--- config.mk ---
export PLATFORM = ihp-sg13g2
export DESIGN_NAME = heap_topk_reader
export DESIGN_NICKNAME = d
export VERILOG_FILES = /design/src/rtl/heap_pkg.sv /design/src/rtl/heap_rd_fifo.sv /design/src/rtl/heap_topk_reader.sv
export SDC_FILE = /design/constraint.sdc
export NUM_CORES = 1
export LEC_CHECK = 0
export BUFFER_PORTS_ARGS = -buffer_cell sg13g2_buf_2
export CAP_MARGIN = 40
export CORE_ASPECT_RATIO = 1.2
export CORE_UTILIZATION = 60
export CTS_CLUSTER_SIZE = 8
export DETAILED_ROUTE_END_ITERATION = 10
export PLACE_DENSITY_LB_ADDON = 0.08
export SLEW_MARGIN = 0
export SYNTH_ARGS = -nofsm -noshare
export SYNTH_HDL_FRONTEND = slang
export SYNTH_HIERARCHICAL = 1
export SYNTH_SLANG_ARGS = --single-unit
--- constraint.sdc ---
create_clock -name clk -period 2.15 [get_ports clk]
set_clock_uncertainty 0.05 [all_clocks]
set_input_delay 0.1075 -clock clk [delete_from_list [all_inputs] [get_ports clk]]
set_output_delay 0.1075 -clock clk [all_outputs]
set_load 0.05 [all_outputs]
--- src/rtl/heap_pkg.sv ---
// heap_pkg: shared types and constants for the hot-page heap read path.
// Holds the default entry layout, the reader FSM state encoding and the
// watchdog length used when HEAP_READER_TIMEOUT_EN is defined.
package heap_pkg;

  localparam int HEAP_CNT_W  = 20;
  localparam int HEAP_ADDR_W = 28;

  // One heap slot at the default field widths.
  typedef struct packed {
    logic [HEAP_CNT_W-1:0]  cnt;
    logic [HEAP_ADDR_W-1:0] addr;
  } heap_entry_t;

  // Reader FSM state encoding, kept as plain constants for legacy tooling.
  typedef logic [1:0] rd_state_t;
  localparam rd_state_t RD_IDLE  = 2'd0;
  localparam rd_state_t RD_QUERY = 2'd1;
  localparam rd_state_t RD_WAIT  = 2'd2;
  localparam rd_state_t RD_FLUSH = 2'd3;

  // Silent WAIT cycles tolerated before the watchdog gives up.
  localparam int         RD_TIMEOUT_CYCLES = 64;
  localparam logic [5:0] RD_WDOG_LAST      = 6'(RD_TIMEOUT_CYCLES - 1);

  // A popped entry closes the drain when it is the K-th one requested or
  // when the heap reports it had nothing left behind it.
  function automatic logic entry_is_last(input logic rem_is_one,
                                         input logic rsp_last);
    return rem_is_one | rsp_last;
  endfunction

endpackage

--- src/rtl/heap_rd_fifo.sv ---
// heap_rd_fifo: small synchronous FIFO holding {cnt, addr, last} words
// between the heap response port and the downstream consumer.
// The head word is presented directly from the storage registers and is
// forced to zero while the FIFO is empty.
module heap_rd_fifo
  import heap_pkg::*;
#(
  parameter int CNT_W  = HEAP_CNT_W,
  parameter int ADDR_W = HEAP_ADDR_W,
  parameter int DEPTH  = 8
) (
  input  logic                     clk,
  input  logic                     rst_n,
  input  logic                     wr_en,
  input  logic [CNT_W-1:0]         wr_cnt,
  input  logic [ADDR_W-1:0]        wr_addr,
  input  logic                     wr_last,
  input  logic                     rd_en,
  output logic [CNT_W-1:0]         rd_cnt,
  output logic [ADDR_W-1:0]        rd_addr,
  output logic                     rd_last,
  output logic [$clog2(DEPTH):0]   count,
  output logic                     full,
  output logic                     empty
);

  localparam int                PTR_W    = $clog2(DEPTH);
  localparam int                WORD_W   = CNT_W + ADDR_W + 1;
  localparam logic [PTR_W:0]    LVL_FULL = (PTR_W + 1)'(DEPTH);
  localparam logic [PTR_W:0]    LVL_ZERO = {(PTR_W + 1){1'b0}};
  localparam logic [PTR_W:0]    LVL_ONE  = (PTR_W + 1)'(1);
  localparam logic [PTR_W-1:0]  PTR_ONE  = PTR_W'(1);

  logic [WORD_W-1:0] mem_r [DEPTH];
  logic [PTR_W-1:0]  wr_ptr_r;
  logic [PTR_W-1:0]  rd_ptr_r;
  logic [PTR_W:0]    count_r;
  logic              do_wr_s;
  logic              do_rd_s;
  logic [WORD_W-1:0] head_s;

  assign full    = (count_r == LVL_FULL);
  assign empty   = (count_r == LVL_ZERO);
  assign count   = count_r;
  assign do_wr_s = wr_en & ~full;
  assign do_rd_s = rd_en & ~empty;

  // Storage array: write the incoming word at the tail slot.
  always_ff @(posedge clk or negedge rst_n) begin
    if (!rst_n) begin
      for (int i = 0; i < DEPTH; i++) begin
        mem_r[i] <= {WORD_W{1'b0}};
      end
    end else if (do_wr_s) begin
      mem_r[wr_ptr_r] <= {wr_cnt, wr_addr, wr_last};
    end
  end

  // Pointers and occupancy; pointers wrap naturally since DEPTH is 2**n.
  always_ff @(posedge clk or negedge rst_n) begin
    if (!rst_n) begin
      wr_ptr_r <= {PTR_W{1'b0}};
      rd_ptr_r <= {PTR_W{1'b0}};
      count_r  <= LVL_ZERO;
    end else begin
      if (do_wr_s) begin
        wr_ptr_r <= wr_ptr_r + PTR_ONE;
      end
      if (do_rd_s) begin
        rd_ptr_r <= rd_ptr_r + PTR_ONE;
      end
      case ({do_wr_s, do_rd_s})
        2'b10:   count_r <= count_r + LVL_ONE;
        2'b01:   count_r <= count_r - LVL_ONE;
        default: count_r <= count_r;
      endcase
    end
  end

  // Head-of-queue view, zeroed while nothing is buffered.
  always_comb begin
    head_s  = mem_r[rd_ptr_r];
    rd_cnt  = {CNT_W{1'b0}};
    rd_addr = {ADDR_W{1'b0}};
    rd_last = 1'b0;
    if (!empty) begin
      rd_cnt  = head_s[WORD_W-1 -: CNT_W];
      rd_addr = head_s[ADDR_W:1];
      rd_last = head_s[0];
    end else begin
      rd_cnt  = {CNT_W{1'b0}};
      rd_addr = {ADDR_W{1'b0}};
      rd_last = 1'b0;
    end
  end

endmodule

--- src/rtl/heap_topk_reader.sv ---
// heap_topk_reader: on request, pops the top-K (count, address) entries
// from the hot-page max-heap one query at a time and streams them to the
// report path over valid/ready, marking the final entry with out_last.
// Optional feature macro: HEAP_READER_TIMEOUT_EN enables a WAIT-state
// watchdog that raises the sticky err flag after 64 silent cycles.
module heap_topk_reader
  import heap_pkg::*;
#(
  parameter int CNT_SIZE    = 20,
  parameter int ADDR_SIZE   = 28,
  parameter int TOTAL_LEVEL = 6,
  parameter int FIFO_DEPTH  = 8
) (
  input  logic                   clk,
  input  logic                   rst_n,
  input  logic                   req_start,
  input  logic [TOTAL_LEVEL:0]   req_k,
  output logic                   busy,
  output logic                   done,
  output logic                   heap_hold,
  output logic                   heap_query,
  input  logic                   heap_rsp_valid,
  input  logic [CNT_SIZE-1:0]    heap_rsp_cnt,
  input  logic [ADDR_SIZE-1:0]   heap_rsp_addr,
  input  logic                   heap_rsp_last,
  input  logic                   heap_rsp_empty,
  output logic                   out_valid,
  input  logic                   out_ready,
  output logic [CNT_SIZE-1:0]    out_cnt,
  output logic [ADDR_SIZE-1:0]   out_addr,
  output logic                   out_last,
  output logic                   err
);

  localparam int                REM_W     = TOTAL_LEVEL + 1;
  localparam int                FCNT_W    = $clog2(FIFO_DEPTH) + 1;
  localparam logic [REM_W-1:0]  REM_ZERO  = {REM_W{1'b0}};
  localparam logic [REM_W-1:0]  REM_ONE   = REM_W'(1);
  localparam logic [FCNT_W-1:0] FCNT_ZERO = {FCNT_W{1'b0}};
  localparam logic [FCNT_W-1:0] FCNT_ONE  = FCNT_W'(1);
  localparam logic [FCNT_W-1:0] FCNT_FULL = FCNT_W'(FIFO_DEPTH);

  rd_state_t          state_r;
  rd_state_t          state_nxt_s;
  logic [REM_W-1:0]   remaining_r;
  logic               busy_r;
  logic               done_r;
  logic               query_r;
  logic               start_ok_s;
  logic               fifo_wr_s;
  logic               fifo_rd_s;
  logic               wr_last_s;
  logic               wdog_hit_s;
  logic               out_valid_s;
  logic               fifo_full_s;
  logic               fifo_empty_s;
  logic               space_nxt_s;
  logic [FCNT_W-1:0]  fifo_count_s;
  logic [FCNT_W-1:0]  fifo_cnt_nxt_s;

  assign start_ok_s  = (state_r == RD_IDLE) & req_start;
  assign out_valid_s = ~fifo_empty_s;
  assign fifo_rd_s   = out_valid_s & out_ready;

  assign busy       = busy_r;
  assign heap_hold  = busy_r;
  assign done       = done_r;
  assign heap_query = query_r;
  assign out_valid  = out_valid_s;

  heap_rd_fifo #(
    .CNT_W  (CNT_SIZE),
    .ADDR_W (ADDR_SIZE),
    .DEPTH  (FIFO_DEPTH)
  ) u_fifo (
    .clk     (clk),
    .rst_n   (rst_n),
    .wr_en   (fifo_wr_s),
    .wr_cnt  (heap_rsp_cnt),
    .wr_addr (heap_rsp_addr),
    .wr_last (wr_last_s),
    .rd_en   (fifo_rd_s),
    .rd_cnt  (out_cnt),
    .rd_addr (out_addr),
    .rd_last (out_last),
    .count   (fifo_count_s),
    .full    (fifo_full_s),
    .empty   (fifo_empty_s)
  );

`ifdef HEAP_READER_TIMEOUT_EN
  logic [5:0] wdog_r;
  logic       err_r;

  assign wdog_hit_s = (state_r == RD_WAIT) & ~heap_rsp_valid &
                      (wdog_r == RD_WDOG_LAST);
  assign err        = err_r;

  // Count consecutive WAIT cycles with no heap response.
  always_ff @(posedge clk or negedge rst_n) begin
    if (!rst_n) begin
      wdog_r <= 6'd0;
    end else if ((state_r == RD_WAIT) && !heap_rsp_valid) begin
      wdog_r <= wdog_r + 6'd1;
    end else begin
      wdog_r <= 6'd0;
    end
  end

  // Sticky timeout flag, cleared by the next accepted request.
  always_ff @(posedge clk or negedge rst_n) begin
    if (!rst_n) begin
      err_r <= 1'b0;
    end else if (start_ok_s) begin
      err_r <= 1'b0;
    end else if (wdog_hit_s) begin
      err_r <= 1'b1;
    end else begin
      err_r <= err_r;
    end
  end
`else
  assign wdog_hit_s = 1'b0;
  assign err        = 1'b0;
`endif

  // Decode a FIFO write from a data-carrying heap response in WAIT.
  always_comb begin
    fifo_wr_s = 1'b0;
    wr_last_s = 1'b0;
    if ((state_r == RD_WAIT) && heap_rsp_valid && !heap_rsp_empty &&
        !fifo_full_s) begin
      fifo_wr_s = 1'b1;
      wr_last_s = entry_is_last(remaining_r == REM_ONE, heap_rsp_last);
    end else begin
      fifo_wr_s = 1'b0;
      wr_last_s = 1'b0;
    end
  end

  // Occupancy after this cycle's push/pop, used to gate the next query.
  always_comb begin
    fifo_cnt_nxt_s = fifo_count_s;
    case ({fifo_wr_s, fifo_rd_s})
      2'b10:   fifo_cnt_nxt_s = fifo_count_s + FCNT_ONE;
      2'b01:   fifo_cnt_nxt_s = fifo_count_s - FCNT_ONE;
      default: fifo_cnt_nxt_s = fifo_count_s;
    endcase
    space_nxt_s = (fifo_cnt_nxt_s < FCNT_FULL);
  end

  // Reader FSM next-state logic.
  always_comb begin
    state_nxt_s = state_r;
    case (state_r)
      RD_IDLE: begin
        if (req_start) begin
          state_nxt_s = (req_k == REM_ZERO) ? RD_FLUSH : RD_QUERY;
        end else begin
          state_nxt_s = RD_IDLE;
        end
      end
      RD_QUERY: begin
        if (query_r) begin
          state_nxt_s = RD_WAIT;
        end else begin
          state_nxt_s = RD_QUERY;
        end
      end
      RD_WAIT: begin
        if (heap_rsp_valid) begin
          if (heap_rsp_empty || wr_last_s) begin
            state_nxt_s = RD_FLUSH;
          end else begin
            state_nxt_s = RD_QUERY;
          end
        end else if (wdog_hit_s) begin
          state_nxt_s = RD_FLUSH;
        end else begin
          state_nxt_s = RD_WAIT;
        end
      end
      RD_FLUSH: begin
        if (fifo_cnt_nxt_s == FCNT_ZERO) begin
          state_nxt_s = RD_IDLE;
        end else begin
          state_nxt_s = RD_FLUSH;
        end
      end
      default: state_nxt_s = RD_IDLE;
    endcase
  end

  // FSM state, entry budget and the registered control outputs.
  always_ff @(posedge clk or negedge rst_n) begin
    if (!rst_n) begin
      state_r     <= RD_IDLE;
      remaining_r <= REM_ZERO;
      busy_r      <= 1'b0;
      done_r      <= 1'b0;
      query_r     <= 1'b0;
    end else begin
      state_r <= state_nxt_s;
      // The query strobe is high for exactly the QUERY cycle that has room.
      query_r <= (state_nxt_s == RD_QUERY) & space_nxt_s;
      done_r  <= (state_r == RD_FLUSH) & (state_nxt_s == RD_IDLE);
      if (start_ok_s) begin
        remaining_r <= req_k;
      end else if (fifo_wr_s) begin
        remaining_r <= remaining_r - REM_ONE;
      end else begin
        remaining_r <= remaining_r;
      end
      if (start_ok_s) begin
        busy_r <= 1'b1;
      end else if ((state_r == RD_FLUSH) && (state_nxt_s == RD_IDLE)) begin
        busy_r <= 1'b0;
      end else begin
        busy_r <= busy_r;
      end
    end
  end

endmodule
==> flow_summary.yaml, run 1 <==
grt:
  globalRouteOverflowTotal: 0
  grt_pass1_wl_um: 91600
  grt_max_degree: 9
  grtUsageTotal_pct: 10.1
  grt_pass1_vias: 12701
  antenna_found_initial: 0
worst_setup_path:
  required_ns: 1.99
  r2r_end: "u_fifo/mem_r[174]"
  cp-end-kind: "output port"
  crit_arrival_ns: 1.79
  regToRegStartpoint: "u_fifo/count[0]"
  start_kind: "flip-flop"
  path_class: "flip-flop to output port"
  r2r_slack_ns: 0.21
  worst-path-max-fanout: 8
  reg2reg_depth: 11
sta:
  setup_viol: 0
  setup_tns_ns: 0
  rsz0062_at_grt: "false"
  fmax_mhz: 513
  drv_fanout: 0
  period_needed_ns: 1.95
  period_share_pct: 90.8
  worstMarginPinSlew_ns: 0.338
  setup_slack_ns: 0.199
  maxSlewViolCount: 0
  hold_viol_final: 0
  maxSlewHeadroom_pct: 86.5
placement:
  portBuffers: 115
  place.detailed.hpwl_um: 42700
  dpl_cell_area_um2: 36100
  dpl_worst_slack_ns: 0.218
  gp_congestion: 0.488
power_and_ir_drop:
  leakagePower_nw: 1440
  sequentialPowerShare_pct: 52.6
  switchingPower_mw: 6.11
  pwr-share-comb_pct: 25.3
  powerDensity_nw_per_um2: 710
  p_int_mw: 22.2
  p_sw_share_pct: 21.6
  clock_power_share_pct: 22.1
  vdd_drop_max_v: 0.0145
drt:
  ant_nets: 0
  drt_iter0_drc: 499
  dr_total_vias: 11147
  via_per_inst: 7.01
  wirelength_um: 59000
  dr.pass1.iters: 4
  wl_per_cell_um: 37.1
  drc: 0
logic_synthesis:
  synth-seq-area-share_pct: 57.9
  syn_inst: 1287
  syn_avg_cell_area_um2: 27.2
  synth.net_count: 1349
  netlist-cell-type-count: 39
  ys_seq_elements: 414
  syn_area_um2: 35000
  ys_warn_count: 4
floorplanning:
  core-area_um2: 57300
  die_h_um: 300
  start_util_pct: 61.1
  rows: 69
  dieWidth_um: 256
  pin_count: 117
  n_tap_cell: 0
  die_area_um2: 76600
min_path:
  whs_endpoint: "heap_query"
  hp-class: "input port to flip-flop"
  hold_path.startpoint: "heap_rsp_valid"
  worstHoldPathCells: 5
cells_and_area:
  final_nets: 1649
  diodes: 0
  drive_gt1_share_pct: 15.9
  design_area_um2: 39800
  layout_common_cells: "dfrbpq_1 (414), mux2_1 (395), buf_2 (161)"
  final_common_cell: "dfrbpq_1"
  syn2layout_area_growth_pct: 13.6
clock_tree:
  clkLatencyLatePin_ns: 0.33
  cts_sinks: 414
  root_buffer: "buf_8"
  htreeDepth: 3
  cts_tree: "done"
  cts_made_buffers: 61
  cts_buffer_depth: 3
  cts.clk_slew.worst_paths_ns: 0.03
run_status:
  status: "completed"
job:
  drv_cap: 0
==> sequential cells by signal, summed over array words and instances (netlist names) <==
signal and count:
u_fifo/wr_ptr_r 3, busy 1, u_fifo/mem_r 392, heap_query 1, state_r 2, u_fifo/rd_ptr_r 3
done 1, remaining_r 7, u_fifo/count 4
==> metal layers <==
| layer | part of all wire [%] | track usage, % | vias up | routed length (um) |
|---|---|---|---|---|
| Metal5 | 0.13 | 0 | - | 77 |
| Metal2 | 53 | 24.6 | 5349 | 31400 |
| Metal4 | 1.3 | 0 | 3 | 746 |
| Metal1 | - | - | 5710 | - |
| Metal3 | 45 | 16.5 | 85 | 26800 |
==> power by group through the flow <==
stage	logic [mW]	clock network, mW	registers, mW
5_1_grt	7.60	6.55	15.1
2_1_floorplan	5.74	0	14.6
4_1_cts	7.15	6.29	14.9
3_3_place_gp	6.98	0	14.9
6_report	7.15	6.25	14.9
3_5_place_dp	7.06	0	15.0
==> synthesized netlist by cell type <==
library cell,number,area [um2]
a21o_1,1,12.7
a21oi_1,9,81.6
a21oi_2,1,14.5
a221oi_1,3,43.5
a22oi_1,51,553
and2_1,3,27.2
and3_1,3,38.1
and4_1,1,14.5
buf_1,68,494
buf_16,2,90.7
buf_2,20,181
buf_4,33,479
buf_8,20,472
dfrbpq_1,414,20300
inv_1,64,348
inv_2,1,7.26
inv_4,1,10.9
mux2_1,395,7170
mux4_1,98,3730
nand2_1,13,94.3
nand2_2,1,10.9
nand2b_1,10,90.7
nand2b_2,1,14.5
nand3_1,8,72.6
nand3b_1,4,50.8
nand4_1,4,43.5
nor2_1,8,58.1
nor2_2,2,21.8
nor2b_1,5,45.4
nor2b_2,1,12.7
nor3_1,5,45.4
nor3_2,2,32.7
nor4_1,6,65.3
o21ai_1,13,118
or2_1,4,36.3
or3_1,1,12.7
or4_1,2,29.0
tielo,1,7.26
xnor2_1,8,116
==> worst max path at each step <==
| stage | start | endpoint |
|---|---|---|
| floorplan | u_fifo/count[0] | u_fifo/mem_r[234] |
| global placement | u_fifo/count[0] | u_fifo/mem_r[123] |
| detailed placement | u_fifo/count[0] | u_fifo/mem_r[130] |
| finish | u_fifo/count[0] | out_cnt[7] |
| global route | u_fifo/count[2] | out_cnt[4] |
| CTS | u_fifo/count[0] | out_cnt[10] |
==> worst max-delay path, stage by stage (launching register included) <==
cell and delay, ns:
dfrbpq_1 0.22, nor3_2 0.17, nand2b_1 0.15, inv_2 0.09, nor2b_2 0.11, buf_2 0.17
buf_4 0.15, a22oi_1 0.16, inv_1 0.08, buf_2 0.15
==> stage by stage <==
step | hold slack, ns | power (mW) | cells | util, %
after floorplan | 0.153 | 20.4 | 1287 | -
after global placement | 0.236 | 21.9 | 1464 | 62.9
after detailed placement | 0.239 | 22.0 | 1464 | 62.9
after CTS | 0.0340 | 28.3 | 1586 | 69.3
after global routing | 0.0581 | 29.2 | 1590 | 69.4
final | 0.0767 | 28.3 | 1590 | 69.4
==> what timing repair did <==
item | 4_1_cts | 5_1_grt
setup buffers | 0 | 4
hold endpoints to repair | 392 | 0
setup endpoints to repair | 0 | 22
hold buffers | 56 | 0
gates resized for setup | 0 | 6
==> cells by family after synthesis <==
family,after synthesis,synth area share [%]
other,1,0.0207
and+or+nand+nor,84,2.33
xor gates and xnor gates,8,0.332
AOI/OAI and AO/OA,78,2.35
buffers and inverters,209,5.95
muxes,493,31.1
DFF,414,57.9
==> area by class of cell <==
cell class                      count  area (um2)
Sequential cell                   414       20300
Clock buffer                       65        2750
Tie cell                            1        7.26
Clock inverter                      1        7.26
Timing Repair Buffer              380        3720
Inverter                           66         367
Multi-Input combinational cell    663       12700
Fill cell                        2243       17500
Power figures use the tool's default switching activity.
==> run 2: changes to the inputs <==
- CELL_PAD_IN_SITES_DETAIL_PLACEMENT: unset -> 0
- CELL_PAD_IN_SITES_GLOBAL_PLACEMENT: unset -> 1
- CORE_UTILIZATION: 60 -> 52
- GPL_ROUTABILITY_DRIVEN: unset -> 1
- HOLD_SLACK_MARGIN: unset -> 0.08
==> flow_summary.yaml, run 2 (synthesized netlist as in run 1, its figures left out) <==
floorplanning:
  n_tap_cell: 0
  start_util_pct: 52.9
  die_area_um2: 86800
  die_h_um: 319
  dieWidth_um: 272
  core-area_um2: 66200
  pin_count: 117
  rows: 74
power_and_ir_drop:
  vdd_drop_max_v: 0.00824
  finalPower_mw: 28.8
  leakagePower_nw: 1960
  powerDensity_nw_per_um2: 716
worst_setup_path:
  cp-end-kind: "output port"
  cp_top_family: "buffers and inverters"
  crit_chain: "nor3_2 > nand2b_1 > inv_2 > nor2b_2 > buf_1 > buf_1 > a22oi_1 > inv_1 > buf_2"
  crit_arrival_ns: 1.79
  worstSetupPathDepth: 9
  max_stage_delay_ns: 0.23
  reg2reg_depth: 11
  path_class: "flip-flop to output port"
  cp_common_cell: "buf_1"
  required_ns: 1.99
  worst-path-max-fanout: 7
  start_kind: "flip-flop"
  crit_buf_inv: 5
  slowest_stage: "dfrbpq_1"
sta:
  period_needed_ns: 1.95
  maxSlewHeadroom_pct: 86.3
  setup_slack_ns: 0.204
  worstMarginPinSlew_ns: 0.343
  setup_tns_ns: 0
  period_share_pct: 90.5
  maxSlewViolCount: 0
  hold_viol_final: 0
  setup_viol: 0
  fmax_mhz: 514
  drv_fanout: 0
  rsz0062_at_grt: "false"
drt:
  via_per_inst: 6.96
  drt_iter0_drc: 533
  drc: 0
  dr_total_vias: 11139
  ant_nets: 0
  wirelength_um: 61700
  dr.pass1.iters: 6
  wl_per_cell_um: 38.6
cells_and_area:
  multiInputGateArea_um2: 12700
  syn2layout_area_growth_pct: 14.8
  drive_gt1_share_pct: 16.8
  diodes: 0
  final_util_pct: 60.8
  layout_common_cells: "dfrbpq_1 (414), mux2_1 (395), buf_2 (163)"
  largest_reg_flops: 392
  design_area_um2: 40200
  ff_latch_area_um2: 20300
  final_common_cell: "dfrbpq_1"
  final_nets: 1659
  regMostFlops: "u_fifo/mem_r"
  fillerInstances: 3021
grt:
  grt_pass1_vias: 12644
  antenna_found_initial: 0
  grt_max_degree: 9
  grt_pass1_wl_um: 94500
  grtUsageTotal_pct: 9.24
  globalRouteOverflowTotal: 0
min_path:
  worstHoldPathCells: 5
  hp-class: "input port to flip-flop"
clock_tree:
  cts_buffer_depth: 3
  cts_tree: "done"
  root_buffer: "buf_16"
  cts_sinks: 414
  cts_made_buffers: 61
  cts.clk_slew.worst_paths_ns: 0.02
  htreeDepth: 3
  clkLatencyLatePin_ns: 0.28
job:
  drv_cap: 0
placement:
  portBuffers: 115
  dpl_worst_slack_ns: 0.235
  dpl_cell_area_um2: 36300
  place.detailed.hpwl_um: 44700
  gp_congestion: 0.478
run_status:
  status: "completed"
## run 2: cell types whose count changed in the layout (fill, tap and decap cells not counted)
| cell | before | now |
|---|---|---|
| buf_2 | 161 | 163 |
| buf_1 | 147 | 141 |
| buf_16 | 56 | 65 |
| buf_4 | 11 | 17 |
| buf_8 | 14 | 12 |
| dlygate4sd3_1 | 56 | 57 |
## run 2: power by group
group	switching (mW)	internal [mW]
Sequential	0.917	14.0
Combinational	3.06	4.21
Clock	2.26	4.39
Total	6.24	22.6
## run 2: layout make-up
type                       count  share of cell area [%]
clock buffer                  65                    7.33
clock inverter                 1                  0.0180
inverter                      66                   0.911
multi-input combinational    663                    31.5
sequential                   414                    50.4
tie                            1                  0.0180
timing repair buffer         390                    9.85
## run 2: what timing repair did
action / CTS / global route
setup buffers: 3 / 0
setup endpoints to repair: 5 / 5
endpoints found under the hold margin: 393 / 0
hold buffers: 57 / 0
resized for setup: 0 / 1
## run 2: through the flow
| step | hold slack [ns] | instances |
|---|---|---|
| detailed placement | 0.234 | 1474 |
| finish | 0.160 | 1600 |
| CTS | 0.100 | 1600 |
| floorplan | 0.153 | 1287 |
| global route | 0.130 | 1600 |
| global placement | 0.235 | 1474 |
## run 2: layer usage
layer / global-route usage [%] / routed length [um] / up-vias
Metal3: 15.5 / 28500 / 70
Metal4: 0.00971 / 451 / 0
Metal5: 0 / 0 / -
Metal2: 21.9 / 32800 / 5333
Metal1: - / - / 5736
## run 2: worst paths after layout
check | start | to | slack, ns
hold / removal | heap_rsp_valid | heap_query | 0.16
setup reg to reg | u_fifo/count[0] | u_fifo/mem_r[366] | 0.22
max in group asynchronous | rst_n | u_fifo/mem_r[88] | 0.93
setup / recovery | u_fifo/count[0] | out_addr[26] | 0.20
min in group asynchronous | rst_n | u_fifo/mem_r[170] | 0.41
hold reg to reg | u_fifo/wr_ptr_r[0] | u_fifo/wr_ptr_r[0] | 0.26
## run 2: worst min-delay path: cells and delay by family
kind                   cells  cell delay (ns)
buffers and inverters      1             0.06
AOI/OAI and AO/OA          2             0.18
and+or+nand+nor            2             0.10
==> run 3: changes to the inputs <==
- CELL_PAD_IN_SITES_DETAIL_PLACEMENT: 0 -> 1
- CELL_PAD_IN_SITES_GLOBAL_PLACEMENT: 1 -> 2
- CORE_UTILIZATION: 52 -> 46
==> flow_summary.yaml, run 3 (synthesized netlist as in run 1, its figures left out) <==
job:
  drv_cap: 0
drt:
  wirelength_um: 65800
  wl_per_cell_um: 41.2
  dr.pass1.iters: 4
  drc: 0
  ant_nets: 0
  drt_iter0_drc: 424
  dr_total_vias: 11252
  via_per_inst: 7.04
cells_and_area:
  final_nets: 1657
  syn2layout_area_growth_pct: 14.6
  layout_common_cells: "dfrbpq_1 (414), mux2_1 (395), buf_2 (162)"
  drive_gt1_share_pct: 16.3
  design_area_um2: 40200
  largest_reg_flops: 392
  finalNonFillerCells: 1598
  final_common_cell: "dfrbpq_1"
  diodes: 0
  fillerInstances: 4140
  final_util_pct: 53.5
  regMostFlops: "u_fifo/mem_r"
worst_setup_path:
  crit_chain: "nor3_2 > nand2_2 > inv_1 > nor2_2 > nand2b_2 > inv_4 > nor2b_1 > nand4_1 > buf_2 > buf_2 > buf_1 > mux2_1"
  path_class: "flip-flop to flip-flop"
  required_ns: 2.26
  start_kind: "flip-flop"
  max_stage_delay_ns: 0.24
  slowest_stage: "dfrbpq_1"
  worst-path-max-fanout: 8
  cp-end-kind: "flip-flop"
  cp_common_cell: "buf_2"
  crit_buf_inv: 5
  crit_arrival_ns: 2.06
  cp_top_family: "simple AND/OR/NAND/NOR gates"
placement:
  dpl_cell_area_um2: 36200
  portBuffers: 115
  place.detailed.hpwl_um: 47700
  gp_congestion: 0.466
  dp.cells: 1468
floorplanning:
  rows: 79
  pin_count: 117
  die_area_um2: 96800
  die_h_um: 337
  core-area_um2: 75100
  n_tap_cell: 0
  start_util_pct: 46.6
  dieWidth_um: 287
sta:
  period_needed_ns: 1.95
  maxSlewHeadroom_pct: 85.0
  period_share_pct: 90.7
  setup_viol: 0
  maxSlewViolCount: 0
  worstMarginPinSlew_ns: 0.376
  setup_tns_ns: 0
  hold_viol_final: 0
  drv_fanout: 0
  fmax_mhz: 513
min_path:
  hp-class: "input port to flip-flop"
grt:
  grt_max_degree: 9
  grtUsageTotal_pct: 8.89
  grt_pass1_wl_um: 100000
  globalRouteOverflowTotal: 0
  grt_pass1_vias: 12910
  antenna_found_initial: 0
clock_tree:
  cts_buffer_depth: 3
  cts_sinks: 414
  clkLatencyLatePin_ns: 0.28
  cts_tree: "done"
  cts.clk_slew.worst_paths_ns: 0.03
  htreeDepth: 3
  root_buffer: "buf_16"
  cts_made_buffers: 61
power_and_ir_drop:
  sequentialPowerShare_pct: 51.5
  switchingPower_mw: 6.33
  powerDensity_nw_per_um2: 719
  clock_power_share_pct: 23.1
  p_sw_share_pct: 21.9
  vdd_drop_max_v: 0.00898
  finalPower_mw: 28.9
  leakagePower_nw: 2390
  pwr-share-comb_pct: 25.4
  p_int_mw: 22.6
run_status:
  status: "completed"
-- run 3: changes by cell type in the layout (fill, tap and decap cells not counted), sizes merged --
cell,previous run,this run
buf,398,396
-- run 3: what timing repair did --
action	4_1_cts	5_1_grt
setup endpoints to repair	0	57
setup buffers	0	7
hold buffers	57	0
resized for setup	0	1
endpoints found under the hold margin	394	0
-- run 3: layout make-up --
| class | count | area (um2) | share of cell area, % |
|---|---|---|---|
| Sequential cell | 414 | 20300 | 50.5 |
| Clock buffer | 65 | 2950 | 7.34 |
| Clock inverter | 1 | 7.26 | 0.0181 |
| Multi-Input combinational cell | 663 | 12700 | 31.5 |
| Tie cell | 1 | 7.26 | 0.0181 |
| Timing Repair Buffer | 388 | 3890 | 9.68 |
| Inverter | 66 | 367 | 0.913 |
-- run 3: worst paths after layout --
check                                         from            endpoint  slack (ns)  depth (start not counted)
worst min-delay path                     req_start          heap_query        0.14                          5
min in group asynchronous                    rst_n   u_fifo/mem_r[122]        0.48                          3
worst min register to register  u_fifo/wr_ptr_r[0]  u_fifo/wr_ptr_r[0]        0.25                          1
worst max-delay path               u_fifo/count[2]   u_fifo/mem_r[267]        0.20                         12
max in group asynchronous                    rst_n   u_fifo/mem_r[317]        0.91                          6
worst max register to register     u_fifo/count[2]   u_fifo/mem_r[267]        0.20                         12
-- run 3: routing by layer --
layer | vias to the layer above | wire, um | track usage (%)
Metal1 | 5728 | - | -
Metal2 | 5479 | 35500 | 21.3
Metal3 | 43 | 30100 | 14.8
Metal4 | 2 | 209 | 0
Metal5 | - | 11 | 0
-- run 3: stage by stage --
step | hold slack (ns) | worst slack (ns)
finish | 0.142 | 0.199
global route | 0.125 | -0.0282
CTS | 0.0933 | 0.0785
detailed placement | 0.239 | 0.0951
global placement | 0.231 | 0.164
floorplan | 0.153 | 0.498
-- run 3: power by group through the flow --
stage | logic, mW | clock network, mW | registers (mW)
2_1_floorplan | 5.74 | 0 | 14.6
3_3_place_gp | 7.19 | 0 | 14.9
3_5_place_dp | 7.26 | 0 | 15.0
4_1_cts | 7.36 | 6.71 | 14.9
5_1_grt | 7.85 | 6.97 | 15.1
6_report | 7.35 | 6.67 | 14.9
-- run 3: worst reg2reg max path, stage delays in order (launching register included) --
cell and delay (ns):
dfrbpq_1 0.24, nor3_2 0.10, nand2_2 0.08, inv_1 0.07
nor2_2 0.09, nand2b_2 0.11, inv_4 0.06, nor2b_1 0.19
nand4_1 0.15, buf_2 0.12, buf_2 0.15, buf_1 0.24
mux2_1 0.19
